Note: the PDK is modified. The flow below ran on IHP SG13G2 with a modified .lib file, in which the cells' delays, pin capacitances and power were randomly rescaled. The results are therefore not those of the original IHP SG13G2. The other PDK files (.lef, .gds, wire RC) are unchanged.

<file path="src/rtl/periph_bus_pkg.sv">
// Shared constants for the Wishbone-to-peripheral bridge.
// FSM state codes and the address field positions used for decoding.
package periph_bus_pkg;

    localparam logic [2:0] ST_IDLE   = 3'd0;
    localparam logic [2:0] ST_SETUP  = 3'd1;
    localparam logic [2:0] ST_STROBE = 3'd2;
    localparam logic [2:0] ST_ACK    = 3'd3;
    localparam logic [2:0] ST_BAD    = 3'd4;

    localparam int SLOT_MSB = 7;
    localparam int SLOT_LSB = 4;
    localparam int REG_MSB  = 3;
    localparam int REG_LSB  = 2;
    localparam int WIN_MSB  = 31;
    localparam int WIN_LSB  = 8;

endpackage

</file>
<file path="src/rtl/periph_rdmux.sv">
// Read-data lane selector: picks the 8-bit lane of the addressed slot.
// Ports: databo (all lanes), slot (4-bit index), data (selected byte, 0 if out of range).
module periph_rdmux
    import periph_bus_pkg::*;
#(
    parameter int NPERIPH = 4
) (
    input  logic [8*NPERIPH-1:0] databo,
    input  logic [3:0]           slot,
    output logic [7:0]           data
);

    always_comb begin
        data = 8'h00;
        for (int k = 0; k < NPERIPH; k++) begin
            if (slot == 4'(k)) begin
                data = databo[8*k +: 8];
            end
        end
    end

endmodule

</file>
<file path="src/rtl/periph_bus_bridge.sv">
// Wishbone classic slave bridging 32-bit accesses onto the 8-bit peripheral bus.
// Ports: clk, rst (async active-low), wbs_* slave bus, p_* peripheral bus.
// Build option BRIDGE_ERR_EN: invalid hits raise wbs_err_o instead of a zero-data ack.
module periph_bus_bridge
    import periph_bus_pkg::*;
#(
    parameter int          NPERIPH = 4,
    parameter logic [31:0] BASE    = 32'h3000_0000
) (
    input  logic                 clk,
    input  logic                 rst,
    input  logic                 wbs_cyc_i,
    input  logic                 wbs_stb_i,
    input  logic                 wbs_we_i,
    input  logic [3:0]           wbs_sel_i,
    input  logic [31:0]          wbs_adr_i,
    input  logic [31:0]          wbs_dat_i,
    output logic                 wbs_ack_o,
    output logic                 wbs_err_o,
    output logic [31:0]          wbs_dat_o,
    output logic [1:0]           p_address,
    output logic [7:0]           p_databi,
    output logic                 p_wr,
    output logic [NPERIPH-1:0]   p_cen,
    input  logic [8*NPERIPH-1:0] p_databo
);

    logic [2:0]         state;
    logic [3:0]         slot;
    logic [3:0]         req_slot;
    logic               hit;
    logic               valid;
    logic [7:0]         rd_byte;
    logic [NPERIPH-1:0] cen_dec;
    logic               unused_bits;

    assign req_slot = wbs_adr_i[SLOT_MSB:SLOT_LSB];
    assign hit = wbs_cyc_i & wbs_stb_i &
                 (wbs_adr_i[WIN_MSB:WIN_LSB] == BASE[WIN_MSB:WIN_LSB]);
    assign valid = (int'(req_slot) < NPERIPH) & wbs_sel_i[0];

    assign unused_bits = ^{wbs_sel_i[3:1], wbs_adr_i[1:0], wbs_dat_i[31:8]};

    always_comb begin
        cen_dec = '0;
        for (int k = 0; k < NPERIPH; k++) begin
            cen_dec[k] = (slot == 4'(k));
        end
    end

    periph_rdmux #(
        .NPERIPH(NPERIPH)
    ) u_rdmux (
        .databo(p_databo),
        .slot  (slot),
        .data  (rd_byte)
    );

`ifndef BRIDGE_ERR_EN
    assign wbs_err_o = 1'b0;
`endif

    always_ff @(posedge clk or negedge rst) begin
        if (!rst) begin
            state     <= ST_IDLE;
            slot      <= 4'h0;
            wbs_ack_o <= 1'b0;
`ifdef BRIDGE_ERR_EN
            wbs_err_o <= 1'b0;
`endif
            wbs_dat_o <= 32'h0;
            p_address <= 2'b00;
            p_databi  <= 8'h00;
            p_wr      <= 1'b0;
            p_cen     <= '0;
        end else begin
            wbs_ack_o <= 1'b0;
`ifdef BRIDGE_ERR_EN
            wbs_err_o <= 1'b0;
`endif
            unique case (state)
                ST_IDLE: begin
                    if (hit && valid) begin
                        slot      <= req_slot;
                        p_address <= wbs_adr_i[REG_MSB:REG_LSB];
                        p_databi  <= wbs_dat_i[7:0];
                        p_wr      <= wbs_we_i;
                        state     <= ST_SETUP;
                    end else if (hit) begin
`ifdef BRIDGE_ERR_EN
                        wbs_err_o <= 1'b1;
`else
                        wbs_ack_o <= 1'b1;
`endif
                        state     <= ST_BAD;
                    end
                end
                ST_SETUP: begin
                    // Abandoned cycle: never strobe the peripheral.
                    if (!wbs_cyc_i) begin
                        p_wr  <= 1'b0;
                        state <= ST_IDLE;
                    end else begin
                        p_cen <= cen_dec;
                        state <= ST_STROBE;
                    end
                end
                ST_STROBE: begin
                    // Peripheral updated its lane at the mid-cycle negedge.
                    p_cen     <= '0;
                    p_wr      <= 1'b0;
                    wbs_ack_o <= wbs_cyc_i;
                    wbs_dat_o <= (!p_wr && wbs_cyc_i) ?
                                 {24'h0, rd_byte} : 32'h0;
                    state     <= ST_ACK;
                end
                ST_ACK: begin
                    wbs_dat_o <= 32'h0;
                    state     <= ST_IDLE;
                end
                ST_BAD: begin
                    state <= ST_IDLE;
                end
                default: begin
                    state <= ST_IDLE;
                end
            endcase
        end
    end

endmodule

</file>
<file path="config.mk">
export PLATFORM = ihp-sg13g2
export DESIGN_NAME = periph_bus_bridge
export DESIGN_NICKNAME = d
export VERILOG_FILES = /design/src/rtl/periph_bus_pkg.sv /design/src/rtl/periph_rdmux.sv /design/src/rtl/periph_bus_bridge.sv
export SDC_FILE = /design/constraint.sdc
export NUM_CORES = 1
export LEC_CHECK = 0
export ABC_AREA = 0
export BUFFER_PORTS_ARGS = -buffer_cell sg13g2_buf_2
export CAP_MARGIN = 25
export CORE_MARGIN = 20
export CORE_UTILIZATION = 41
export CTS_CLUSTER_SIZE = 5
export DETAILED_ROUTE_END_ITERATION = 6
export LIB_FILES = /design/modified/sg13g2_stdcell_typ_1p20V_25C.lib
export PLACE_DENSITY = 0.82
export SLEW_MARGIN = 0
export SYNTH_ARGS = -nofsm -noshare
export SYNTH_HDL_FRONTEND = slang
export SYNTH_SLANG_ARGS = --single-unit
</file>
<file path="constraint.sdc">
create_clock -name clk -period 1.45 [get_ports clk]
set_clock_uncertainty 0.15 [all_clocks]
set_input_delay 0.2175 -clock clk [delete_from_list [all_inputs] [get_ports clk]]
set_output_delay 0.2175 -clock clk [all_outputs]
set_load 0.02 [all_outputs]
</file>
<file path="ihp-sg13g2_excerpts/config.mk">
# Some lines of ihp-sg13g2/config.mk
# A value set with ?= is a default, which the design's own settings replace.
export DONT_USE_CELLS += \
sg13g2_lgcp_1 \
sg13g2_sighold \
sg13g2_slgcp_1 \
sg13g2_dfrbp_2
export MIN_ROUTING_LAYER    ?= Metal2
export MAX_ROUTING_LAYER    ?= Metal5
</file>
<file path="ihp-sg13g2_excerpts/tech.lef">
# Some lines of ihp-sg13g2/lef/sg13g2_tech.lef
LAYER Metal2
  TYPE ROUTING ;
  DIRECTION VERTICAL ;
  PITCH 0.48 ;
  WIDTH 0.20 ;
END Metal2
LAYER Metal3
  TYPE ROUTING ;
  DIRECTION HORIZONTAL ;
  PITCH 0.42 ;
  WIDTH 0.20 ;
END Metal3
LAYER Metal4
  TYPE ROUTING ;
  DIRECTION VERTICAL ;
  PITCH 0.48 ;
  WIDTH 0.20 ;
END Metal4
LAYER Metal5
  TYPE ROUTING ;
  DIRECTION HORIZONTAL ;
  PITCH 0.42 ;
  WIDTH 0.20 ;
END Metal5
# Some lines of ihp-sg13g2/lef/sg13g2_stdcell.lef
SITE CoreSite
  CLASS CORE ;
  SIZE 0.48 BY 3.78 ;
END CoreSite
</file>
<file path="ihp-sg13g2_excerpts/setRC.tcl">
# Some lines of ihp-sg13g2/setRC.tcl
# kohm/um and pF/um, for estimates until the routed wires are extracted.
set_layer_rc -layer Metal2 -resistance 2.53519E-03 -capacitance 1.69121E-04
set_layer_rc -layer Metal3 -resistance 1.54329E-03 -capacitance 1.82832E-04
set_layer_rc -layer Metal4 -resistance 6.31424E-04 -capacitance 1.66454E-04
set_layer_rc -layer Metal5 -resistance 6.84051E-04 -capacitance 8.57431E-05
set_wire_rc -signal -resistance 2.07259E-03 -capacitance 1.73072E-04
set_wire_rc -clock -resistance 2.48603E-03 -capacitance 1.44812E-04
</file>
<file path="ihp-sg13g2_excerpts/modified/cells.lib">
/* modified .lib (not the original values) */
/* An excerpt, not the whole library; the values are the modified ones that the flow read. Cells:
   for some kinds of gate, the type with the most instances after synthesis. Some cells of the worst
   setup path after synthesis are included. Delay tables are given for some arcs of that path, cut
   to the rows and columns near its slews and loads. Where several tables fit an arc's edges, the
   slowest sets its delay; tables that set no delay on this path are left out. The other tables are
   samples, cut to their first index points. Other cells, attributes and tables are omitted. */
/* /design/modified/sg13g2_stdcell_typ_1p20V_25C.lib (modified) */
library (sg13g2_stdcell_typ_1p20V_25C) {
  delay_model : table_lookup;
  capacitive_load_unit (1,pf);
  leakage_power_unit : "1pW";
  time_unit : "1ns";
  voltage_unit : "1V";
  nom_voltage : 1.2;
  power_lut_template (POWER_7x7ds1) {
    variable_1 : input_transition_time;
    variable_2 : total_output_net_capacitance;
  }
  lu_table_template (TIMING_DELAY_7x7ds1) {
    variable_1 : input_net_transition;
    variable_2 : total_output_net_capacitance;
  }
  power_lut_template (passive_POWER_7x1ds1) {
    variable_1 : input_transition_time;
  }
  cell (sg13g2_a22oi_1) {
    area : 10.8486;
    cell_leakage_power : 162.472;
    pin (Y) {
      direction : "output";
      function : "!((A1*A2)+(B1*B2))";
      max_capacitance : 0.3;
      timing () {
        related_pin : "A1";
        timing_sense : negative_unate;
        timing_type : combinational;
        cell_rise (TIMING_DELAY_7x7ds1) {
          index_1 ("0.0186, 0.0966");
          index_2 ("0.001, 0.0234, 0.039");
          values ( \
            "0.0427195, 0.146585, 0.217835", \
            "0.0648021, 0.172896, 0.244442" \
          );
        }
      }
      internal_power () {
        related_pin : "B2";
        rise_power (POWER_7x7ds1) {
          index_1 ("0.0186, 0.0966");
          index_2 ("0.001, 0.0234");
          values ( \
            "0.00194371, 0.00212725", \
            "0.0017448, 0.00195741" \
          );
        }
      }
    }
    pin (A1) {
      direction : "input";
      capacitance : 0.00229667;
    }
    pin (A2) {
      direction : "input";
      capacitance : 0.00229081;
    }
    pin (B1) {
      direction : "input";
      capacitance : 0.00224802;
    }
    pin (B2) {
      direction : "input";
      capacitance : 0.00223139;
    }
  }
  cell (sg13g2_and2_1) {
    area : 9.072;
    cell_leakage_power : 136.234;
    pin (X) {
      direction : "output";
      function : "(A*B)";
      max_capacitance : 0.3;
      timing () {
        related_pin : "B";
        timing_sense : positive_unate;
        timing_type : combinational;
        cell_rise (TIMING_DELAY_7x7ds1) {
          index_1 ("0.0186, 0.0966");
          index_2 ("0.001, 0.0234, 0.039");
          values ( \
            "0.071573, 0.141104, 0.18513", \
            "0.1028, 0.173128, 0.217211" \
          );
        }
      }
    }
    pin (A) {
      direction : "input";
      capacitance : 0.00259341;
    }
    pin (B) {
      direction : "input";
      capacitance : 0.00258684;
    }
  }
  cell (sg13g2_buf_1) {
    area : 7.2576;
    cell_leakage_power : 137.896;
    pin (X) {
      direction : "output";
      function : "A";
      max_capacitance : 0.3;
      internal_power () {
        related_pin : "A";
        rise_power (POWER_7x7ds1) {
          index_1 ("0.0186, 0.0966");
          index_2 ("0.001, 0.0234");
          values ( \
            "0.00388581, 0.00416461", \
            "0.00370127, 0.00392979" \
          );
        }
      }
    }
    pin (A) {
      direction : "input";
      capacitance : 0.00208232;
    }
  }
  cell (sg13g2_buf_8) {
    area : 23.5872;
    pin (X) {
      direction : "output";
      function : "A";
      max_capacitance : 2.4;
      timing () {
        related_pin : "A";
        timing_sense : positive_unate;
        timing_type : combinational;
        cell_fall (TIMING_DELAY_7x7ds1) {
          index_1 ("0.0186, 0.0966");
          index_2 ("0.001, 0.1872");
          values ( \
            "0.0573671, 0.117011", \
            "0.0911802, 0.151925" \
          );
        }
      }
    }
    pin (A) {
      direction : "input";
      capacitance : 0.00788052;
    }
  }
  cell (sg13g2_dfrbpq_1) {
    area : 48.9888;
    cell_leakage_power : 331.835;
    pin (Q) {
      direction : "output";
      function : "IQ";
      max_capacitance : 0.3;
      timing () {
        related_pin : "CLK";
        timing_sense : non_unate;
        timing_type : rising_edge;
        cell_rise (TIMING_DELAY_7x7ds1) {
          index_1 ("0.0186, 0.0966");
          index_2 ("0.001, 0.0234, 0.039");
          values ( \
            "0.215711, 0.305747, 0.365523", \
            "0.267559, 0.358389, 0.418325" \
          );
        }
      }
    }
    pin (CLK) {
      direction : "input";
      capacitance : 0.00246502;
      internal_power () {
        rise_power (passive_POWER_7x1ds1) {
          index_1 ("0.0186, 0.0966");
          values ( \
            "0.00972118, 0.00938124" \
          );
        }
      }
    }
    pin (D) {
      direction : "input";
      capacitance : 0.00126346;
    }
    pin (RESET_B) {
      direction : "input";
      capacitance : 0.00452713;
    }
    ff (IQ,IQN) {
      clear : "RESET_B'";
      clocked_on : "CLK";
      next_state : "D";
    }
  }
  cell (sg13g2_inv_1) {
    area : 5.4432;
    cell_leakage_power : 37.8019;
    pin (Y) {
      direction : "output";
      function : "!(A)";
      max_capacitance : 0.3;
      timing () {
        related_pin : "A";
        timing_sense : negative_unate;
        timing_type : combinational;
        cell_rise (TIMING_DELAY_7x7ds1) {
          index_1 ("0.0186, 0.0966");
          index_2 ("0.001, 0.0234");
          values ( \
            "0.0166574, 0.0687665", \
            "0.0322651, 0.103177" \
          );
        }
      }
    }
    pin (A) {
      direction : "input";
      capacitance : 0.00237998;
    }
  }
  cell (sg13g2_mux2_1) {
    area : 18.144;
    cell_leakage_power : 278.363;
    pin (X) {
      direction : "output";
      function : "(!S*A0)+(S*A1)";
      max_capacitance : 0.3;
      timing () {
        related_pin : "S";
        timing_sense : negative_unate;
        timing_type : combinational;
        when : "(A0 * !A1)";
        cell_rise (TIMING_DELAY_7x7ds1) {
          index_1 ("0.0186, 0.0966");
          index_2 ("0.001, 0.0234, 0.039");
          values ( \
            "0.116718, 0.186652, 0.230772", \
            "0.150352, 0.220391, 0.264525" \
          );
        }
      }
    }
    pin (A0) {
      direction : "input";
      capacitance : 0.00219663;
    }
    pin (A1) {
      direction : "input";
      capacitance : 0.00227884;
    }
    pin (S) {
      direction : "input";
      capacitance : 0.00398974;
    }
  }
  cell (sg13g2_nand2b_1) {
    area : 9.072;
    cell_leakage_power : 83.6017;
    pin (Y) {
      direction : "output";
      function : "!(!A_N*B)";
      max_capacitance : 0.3;
    }
    pin (A_N) {
      direction : "input";
      capacitance : 0.00165921;
    }
    pin (B) {
      direction : "input";
      capacitance : 0.00223877;
    }
  }
  cell (sg13g2_nand4_1) {
    area : 10.8864;
    pin (Y) {
      direction : "output";
      function : "!(A*B*C*D)";
      max_capacitance : 0.3;
      timing () {
        related_pin : "D";
        timing_sense : negative_unate;
        timing_type : combinational;
        cell_fall (TIMING_DELAY_7x7ds1) {
          index_1 ("0.0186, 0.0966");
          index_2 ("0.001, 0.0234, 0.039");
          values ( \
            "0.0895928, 0.281761, 0.414114", \
            "0.117498, 0.313184, 0.445927" \
          );
        }
      }
    }
    pin (A) {
      direction : "input";
      capacitance : 0.00212456;
    }
    pin (B) {
      direction : "input";
      capacitance : 0.00222765;
    }
    pin (C) {
      direction : "input";
      capacitance : 0.00224151;
    }
    pin (D) {
      direction : "input";
      capacitance : 0.00221951;
    }
  }
  cell (sg13g2_nor4_2) {
    area : 21.7728;
    cell_leakage_power : 247.423;
    pin (Y) {
      direction : "output";
      function : "!(A+B+C+D)";
      max_capacitance : 0.6;
      timing () {
        related_pin : "B";
        timing_sense : negative_unate;
        timing_type : combinational;
        cell_rise (TIMING_DELAY_7x7ds1) {
          index_1 ("0.0966, 0.174, 0.3294, 0.6408");
          index_2 ("0.001, 0.0468, 0.078");
          values ( \
            "0.134407, 0.416066, 0.604647", \
            "0.15125, 0.437725, 0.626704", \
            "0.174456, 0.478795, 0.668792", \
            "0.202456, 0.551868, 0.750164" \
          );
        }
      }
    }
    pin (A) {
      direction : "input";
      capacitance : 0.00593165;
    }
    pin (B) {
      direction : "input";
      capacitance : 0.00588867;
    }
    pin (C) {
      direction : "input";
      capacitance : 0.00584222;
    }
    pin (D) {
      direction : "input";
      capacitance : 0.00569999;
    }
  }
  cell (sg13g2_o21ai_1) {
    area : 9.072;
    cell_leakage_power : 139.304;
    pin (Y) {
      direction : "output";
      function : "!((A1+A2)*B1)";
      max_capacitance : 0.3;
      timing () {
        related_pin : "A1";
        timing_sense : negative_unate;
        timing_type : combinational;
        cell_rise (TIMING_DELAY_7x7ds1) {
          index_1 ("0.0186, 0.0966, 0.174");
          index_2 ("0.001, 0.0234, 0.039");
          values ( \
            "0.0648363, 0.216918, 0.321054", \
            "0.0924879, 0.248351, 0.352762", \
            "0.110467, 0.275252, 0.380045" \
          );
        }
      }
    }
    pin (A1) {
      direction : "input";
      capacitance : 0.00256238;
    }
    pin (A2) {
      direction : "input";
      capacitance : 0.00253886;
    }
    pin (B1) {
      direction : "input";
      capacitance : 0.00243932;
    }
  }
  cell (sg13g2_or2_1) {
    area : 9.072;
    cell_leakage_power : 95.3628;
    pin (X) {
      direction : "output";
      function : "(A+B)";
      max_capacitance : 0.3;
      timing () {
        related_pin : "A";
        timing_sense : positive_unate;
        timing_type : combinational;
        cell_rise (TIMING_DELAY_7x7ds1) {
          index_1 ("0.0186, 0.0966");
          index_2 ("0.001, 0.0234, 0.039");
          values ( \
            "0.069331, 0.150479, 0.203902", \
            "0.115042, 0.196834, 0.250322" \
          );
        }
      }
    }
    pin (A) {
      direction : "input";
      capacitance : 0.00185156;
    }
    pin (B) {
      direction : "input";
      capacitance : 0.00172284;
    }
  }
  cell (sg13g2_tielo) {
    area : 7.2576;
    cell_leakage_power : 69.4176;
    pin (L_LO) {
      direction : "output";
      function : "0";
    }
  }
}
</file>
# results with the modified .lib
==> Yosys cells after proc, flatten, opt, wreduce, memory -nomap -nowiden <==
Index checks and enable logic that the tools add are counted.
{ "classes": {"magnitude_cmp": 1, "n_eq_ne": 11, "mux": 18, "n_bitwise": 3, "reduce_logical": 11} }
{ "ops": {"columns": ["cell", "count"], "rows": [
  ["$pmux W32 S2", 1],
  ["$mux W8", 5],
  ["$eq A24 B22 Y1 const B", 1],
  ["$pmux W3 S3", 1],
  ["$eq A4 B2 Y1 const B", 2],
  ["$pmux W4 S2", 1],
  ["$eq A3 B2 Y1 const B", 2],
  ["$mux W3", 2],
  ["$ne A2 B2 Y1 const B", 3],
  ["$eq A4 B1 Y1 const B", 1],
  ["$logic_not A4 Y1", 1],
  ["$lt A4 B3 Y1 const B", 1],
  ["$mux W1", 4],
  ["$mux W4", 1],
  ["$reduce_and A2 Y1", 2],
  ["$reduce_bool A2 Y1", 2],
  ["$and A1 B1 Y1", 3],
  ["$eq A3 B1 Y1 const B", 1],
  ["$logic_not A3 Y1", 1],
  ["$ne A3 B3 Y1 const B", 1],
  ["$pmux W1 S3", 1],
  ["$reduce_and A3 Y1", 1],
  ["$reduce_bool A3 Y1", 1],
  ["$logic_and A1 B1 Y1", 2],
  ["3 further kinds", 3]
]} }
{ "word_totals": {"regBits": 55, "input_bits": 105, "out_inout_bits": 49, "word_cells": 52} }

==> Longest topological paths before layout <==
{ "logic_depth": {"word_depth": 7, "depth_mapped": 6, "ltp_nobuf": 5} }

==> Hierarchy <==
Synthesis repeated with hierarchy kept, for this count alone.
{ "hier_totals": {"cells_unflattened": 187, "hier_area_um2": 3187.5} }
{ "by_module_without_submodules": {"columns": ["module", "n_inst", "cells_per_inst", "area_per_inst_um2"], "rows": [
  ["periph_bus_bridge", 1, 141, 2632.3],
  ["periph_rdmux", 1, 46, 555.2]
]} }

==> Least setup slack after synthesis <==
OpenSTA, ideal clock, no wires.
{ "synth_timing": {"path_kind": "input port to flip-flop", "start": "input wbs_adr_i[28]", "end": "register p_address[0]", "setup_time_ns": 0.165, "t_arrival_ns": 1.004, "slack_ns": 0.132, "path_stages": 6, "n_path_buf": 1, "cell_sequence": "and2_1 -> nand4_1 -> nor4_2 -> nand2_2 -> buf_8 -> mux2_1"} }
{ "synth_between": {"elab_chain_len": 4} }
{ "synth_rtl": {"columns": ["item", "line_no", "text"], "rows": [
  ["from (decl)", "periph_bus_bridge.sv:16", "input logic [31:0] wbs_adr_i,"],
  ["$eq A24 B22 Y1", "periph_bus_bridge.sv:39", "(wbs_adr_i[WIN_MSB:WIN_LSB] == BASE[WIN_MSB:WIN_LSB]);"],
  ["$and A1 B1 Y1", "periph_bus_bridge.sv:38", "assign hit = wbs_cyc_i & wbs_stb_i &"],
  ["$logic_and A1 B1 Y1", "periph_bus_bridge.sv:83", "if (hit && valid) begin"],
  ["$reduce_and A2 Y1 (no source line)", null, null],
  ["to (signal assigned)", "periph_bus_bridge.sv:85", "p_address <= wbs_adr_i[REG_MSB:REG_LSB];"],
  ["to (decl)", "periph_bus_bridge.sv:21", "output logic [1:0] p_address,"]
]} }
No other way between the ends.
A chain may end at the register's enable or synchronous reset.

==> Final worst setup path <==
{ "layout_timing": {"start": "register state[1]", "end": "register wbs_dat_o[3]"} }
{ "layout_between": {"elab_chain_len": 2} }
{ "layout_rtl": {"columns": ["item", "line_no", "text"], "rows": [
  ["from (decl)", "periph_bus_bridge.sv:28", "logic [2:0] state;"],
  ["from (signal assigned)", "periph_bus_bridge.sv:65", "state <= ST_IDLE;"],
  ["from (signal assigned)", "periph_bus_bridge.sv:88", "state <= ST_SETUP;"],
  ["from (signal assigned)", "periph_bus_bridge.sv:95", "state <= ST_BAD;"],
  ["$eq A3 B2 Y1", "periph_bus_bridge.sv:81", "unique case (state)"],
  ["$pmux W32 S2 or $reduce_bool A2 Y1 (tied branches)", null, null],
  ["to (signal assigned)", "periph_bus_bridge.sv:113", "wbs_dat_o <= (!p_wr && wbs_cyc_i) ?"],
  ["to (decl)", "periph_bus_bridge.sv:20", "output logic [31:0] wbs_dat_o,"]
]} }
Parallel ways exist; a longest one is shown, timed or not. The select of a mux whose other input is x is not followed.

==> Use of the excerpt's cells after synthesis <==
{ "synth_cells_by_type": {"columns": ["cell_type", "count", "area_um2"], "rows": [
  ["dfrbpq_1", 31, 1518.7],
  ["buf_1", 28, 203.2],
  ["a22oi_1", 20, 217.0],
  ["mux2_1", 9, 163.3],
  ["nor4_2", 8, 174.2],
  ["o21ai_1", 8, 72.6],
  ["nand2b_1", 7, 63.5],
  ["and2_1", 6, 54.4],
  ["inv_1", 6, 32.7],
  ["nand4_1", 2, 21.8],
  ["or2_1", 2, 18.1],
  ["buf_8", 1, 23.6],
  ["tielo", 1, 7.3],
  ["types not in the excerpt (9)", 39, 411.9],
  ["all cells", 168, 2982.1]
]} }

==> Worst setup path after synthesis, arc by arc <==
OpenSTA, ideal clock, no wires.
{ "synth_launch": {"path_kind": "input port to flip-flop", "port_arrival_ns": 0.2175} }
{ "synth_path_arcs": {"columns": ["cell_type", "arc", "edge_in_out", "input_slew_ns", "output_load_pF", "arc_delay_ns"], "rows": [
  ["and2_1", "B to X", "rise to rise", 0.0000, 0.0023, 0.0682],
  ["nand4_1", "D to Y", "rise to fall", 0.0236, 0.0121, 0.1864],
  ["nor4_2", "B to Y", "fall to rise", 0.1805, 0.0070, 0.1901],
  ["nand2_2", "B to Y", "rise to fall", 0.1334, 0.0196, 0.1220],
  ["buf_8", "A to X", "fall to fall", 0.0864, 0.0351, 0.0979],
  ["mux2_1", "S to X", "fall to rise", 0.0280, 0.0012, 0.1216]
]} }
{ "synth_capture": {"t_arrival_ns": 1.0036, "required_ns": 1.1354, "slack_ns": 0.1318} }

# results with the modified .lib
==> flow_summary.json <==
{
  "antenna_found_initial": 0,
  "tightest_slew_ns": 0.232,
  "finalInstanceArea_um2": 4110,
  "fmax_ghz": 0.782,
  "multiInputGateArea_um2": 1200,
  "maxSlewHeadroom": 0.907,
  "tns_ns": 0,
  "critPathMaxStageDelay_ns": 0.26,
  "fin_hold_ws_ns": 0.0471,
  "hold_viol_final": 0,
  "drv_slew": 0,
  "cts_buffers": 9,
  "grt_pass1_wl_mm": 11.6,
  "cp_slowest_cell": "dfrbpq_1",
  "drt-vias-per-instance": 5.29,
  "worstHoldPathType": "primary input to register",
  "grt_pass1_vias": 1673,
  "dpl-instance-area_um2": 3960,
  "cts_num_sinks": 31,
  "design_power_total_mw": 1.46,
  "synth_area_leader_cell": "dfrbpq_1",
  "overflow": 0,
  "die_y_um": 125,
  "syn_inst": 168,
  "finalCriticalPeriod_ns": 1.28,
  "grt_max_degree": 9,
  "place_congestion": 0.568,
  "end_kind": "register",
  "synth_cell_type_count": 22,
  "n_tap_cell": 0,
  "tritoncts": "built",
  "cts_max_level": 3,
  "drive_gt1_frac": 0.429,
  "hold_buffers": 0,
  "clkSlewWorstSetupHoldPaths_ns": 0.03,
  "irDropWorstVdd_uv": 1890,
  "rows": 21,
  "syn_area_per_cell_um2": 17.8,
  "fp.dieW_um": 125,
  "cp.required_ns": 1.33,
  "power.density_nw_per_um2": 356,
  "setup_viol": 0,
  "p_sw_frac": 0.163,
  "clockBufferDepth": 2,
  "initial_core_util": 0.442,
  "diodes": 0,
  "io_pins": 154,
  "die-area_um2": 15700,
  "wl_per_cell_um": 27.3,
  "cp.arrival_ns": 1.16,
  "final_common_cell": "buf_2",
  "p_leak_nw": 219,
  "p_int_mw": 1.22,
  "start_kind": "register",
  "crit_chain": "buf_1 -> nand2b_1 -> nor3_1 -> nand2b_2 -> a21oi_1 -> a21o_1",
  "power_frac_seq": 0.697,
  "fill_cells": 360,
  "port_buffers": 99,
  "pwr-share-clk": 0.229,
  "pre_cts_slack_ns": 0.0347,
  "seq_area_um2": 1520,
  "synthTopCellsByArea": "dfrbpq_1 51%, a22oi_1 7.3%, buf_1 6.8%",
  "grt_usage": 0.0695,
  "timing.final.crit_share": 0.882,
  "rsz0062_at_grt": "false",
  "p_comb_frac": 0.075,
  "status": "finished clean",
  "timing.max_cap.violations": 0,
  "nNetsFinal": 395,
  "drv_fanout": 0,
  "drtAntennaViolNets": 0,
  "first_pass_iters": 4,
  "drcViolationCount": 0,
  "critPathMaxFanout": 8,
  "ys.warnings.count": 1,
  "p_sw_uw": 239,
  "critPathKind": "register to register",
  "wirelength_mm": 7.90,
  "synth.yosys.seq_area_share": 0.509,
  "area_delta_synth_final_pct": 37.7,
  "core-area_um2": 6740,
  "clockRootBuffer": "buf_4",
  "dp_hpwl_mm": 6.85,
  "setup_ws_ns": 0.171,
  "vias": 1530,
  "synth_seq_cells": 31,
  "synth_area_um2": 2980,
  "drt-initial-drc-count": 76,
  "clock_latency_ns": 0.19,
  "yosys.area.top_type_share": 0.509,
  "final_cell_mix": "101 x buf_2, 31 x dfrbpq_1, 25 x tielo"
}
==> flip-flops by register name, summed over array words and instances, names as in the netlist <==
signal and cells:
p_address 2, p_cen 4, p_databi 8, p_wr 1, slot 4, state 3
wbs_ack_o 1, wbs_dat_o 8
==> cells by family (layout without fill, tap and decap cells) <==
kind of cell           after synthesis  in the layout  synth area share
AOI/OAI and AO/OA                   47             47             0.166
buffers and inverters               35            132            0.0870
DFF                                 31             31             0.509
muxes                               12             12            0.0748
other                                1             25           0.00243
and+or+nand+nor                     42             42             0.161
==> metrics by stage <==
step,instances,util
after floorplan,192,-
after global placement,279,0.587
after detailed placement,279,0.587
after CTS,289,0.608
after global routing,289,0.609
final,289,0.609
==> final timing paths <==
| kind | from | end | slack [ns] | cells after the start |
|---|---|---|---|---|
| setup / recovery | state[1] | wbs_dat_o[3] | 0.17 | 6 |
| hold / removal | wbs_we_i | p_wr | 0.05 | 2 |
| setup reg to reg | state[1] | wbs_dat_o[3] | 0.17 | 6 |
| hold reg to reg | wbs_dat_o[0] | wbs_dat_o[0] | 0.21 | 1 |
| max in group asynchronous | rst | wbs_dat_o[5] | 0.74 | 2 |
| min in group asynchronous | rst | wbs_ack_o | 0.15 | 1 |
==> layout make-up <==
class	instances	area share
sequential	31	0.370
timing repair buffer	116	0.251
inverter	6	0.00795
clock buffer	10	0.0340
tie	25	0.0442
multi-input combinational	101	0.293
==> synth_stat cells <==
cell      number
nand2_1        4
tielo          1
or2_1          2
buf_8          1
nand2b_1       7
and2_1         6
a21oi_1       10
nor3_1         3
nor4_2         8
a22oi_1       20
nand2_2        1
nor4_1         3
mux2_2         3
mux2_1         9
inv_1          6
o21ai_1        8
nand4_1        2
nor2_1         4
nand3_1        2
dfrbpq_1      31
a21o_1         9
buf_1         28
==> critical path, delay by kind of cell, from the launching register on <==
kind | cells | cell delay, ns
flip-flops | 1 | 0.26
AND/OR/NAND/NOR | 3 | 0.43
AO/OA/AOI/OAI | 2 | 0.16
buffers and inverters | 1 | 0.14
==> power by group through the flow <==
stage	combinational, mW	clock, mW	sequential [mW]
3_3_place_gp	0.101	0	1.03
2_1_floorplan	0.0462	0	1.03
4_1_cts	0.105	0.348	1.02
6_report	0.109	0.334	1.02
3_5_place_dp	0.105	0	1.03
5_1_grt	0.121	0.380	1.02
==> repair_timing <==
action,in CTS,in global routing
endpoints found under the setup margin,0,6
resized for setup,0,1
setup buffers,0,0
endpoints found under the hold margin,0,0
==> routing by layer <==
layer   track usage  up-vias  routed length [um]  part of all wire
Metal5            0        -                   0                 0
Metal4      0.00690        0                 331             0.042
Metal3       0.0965       37                3020              0.38
Metal2        0.187      664                4560              0.58
Metal1            -      829                   -                 -
No activity file was read; power rests on OpenSTA's default activity.
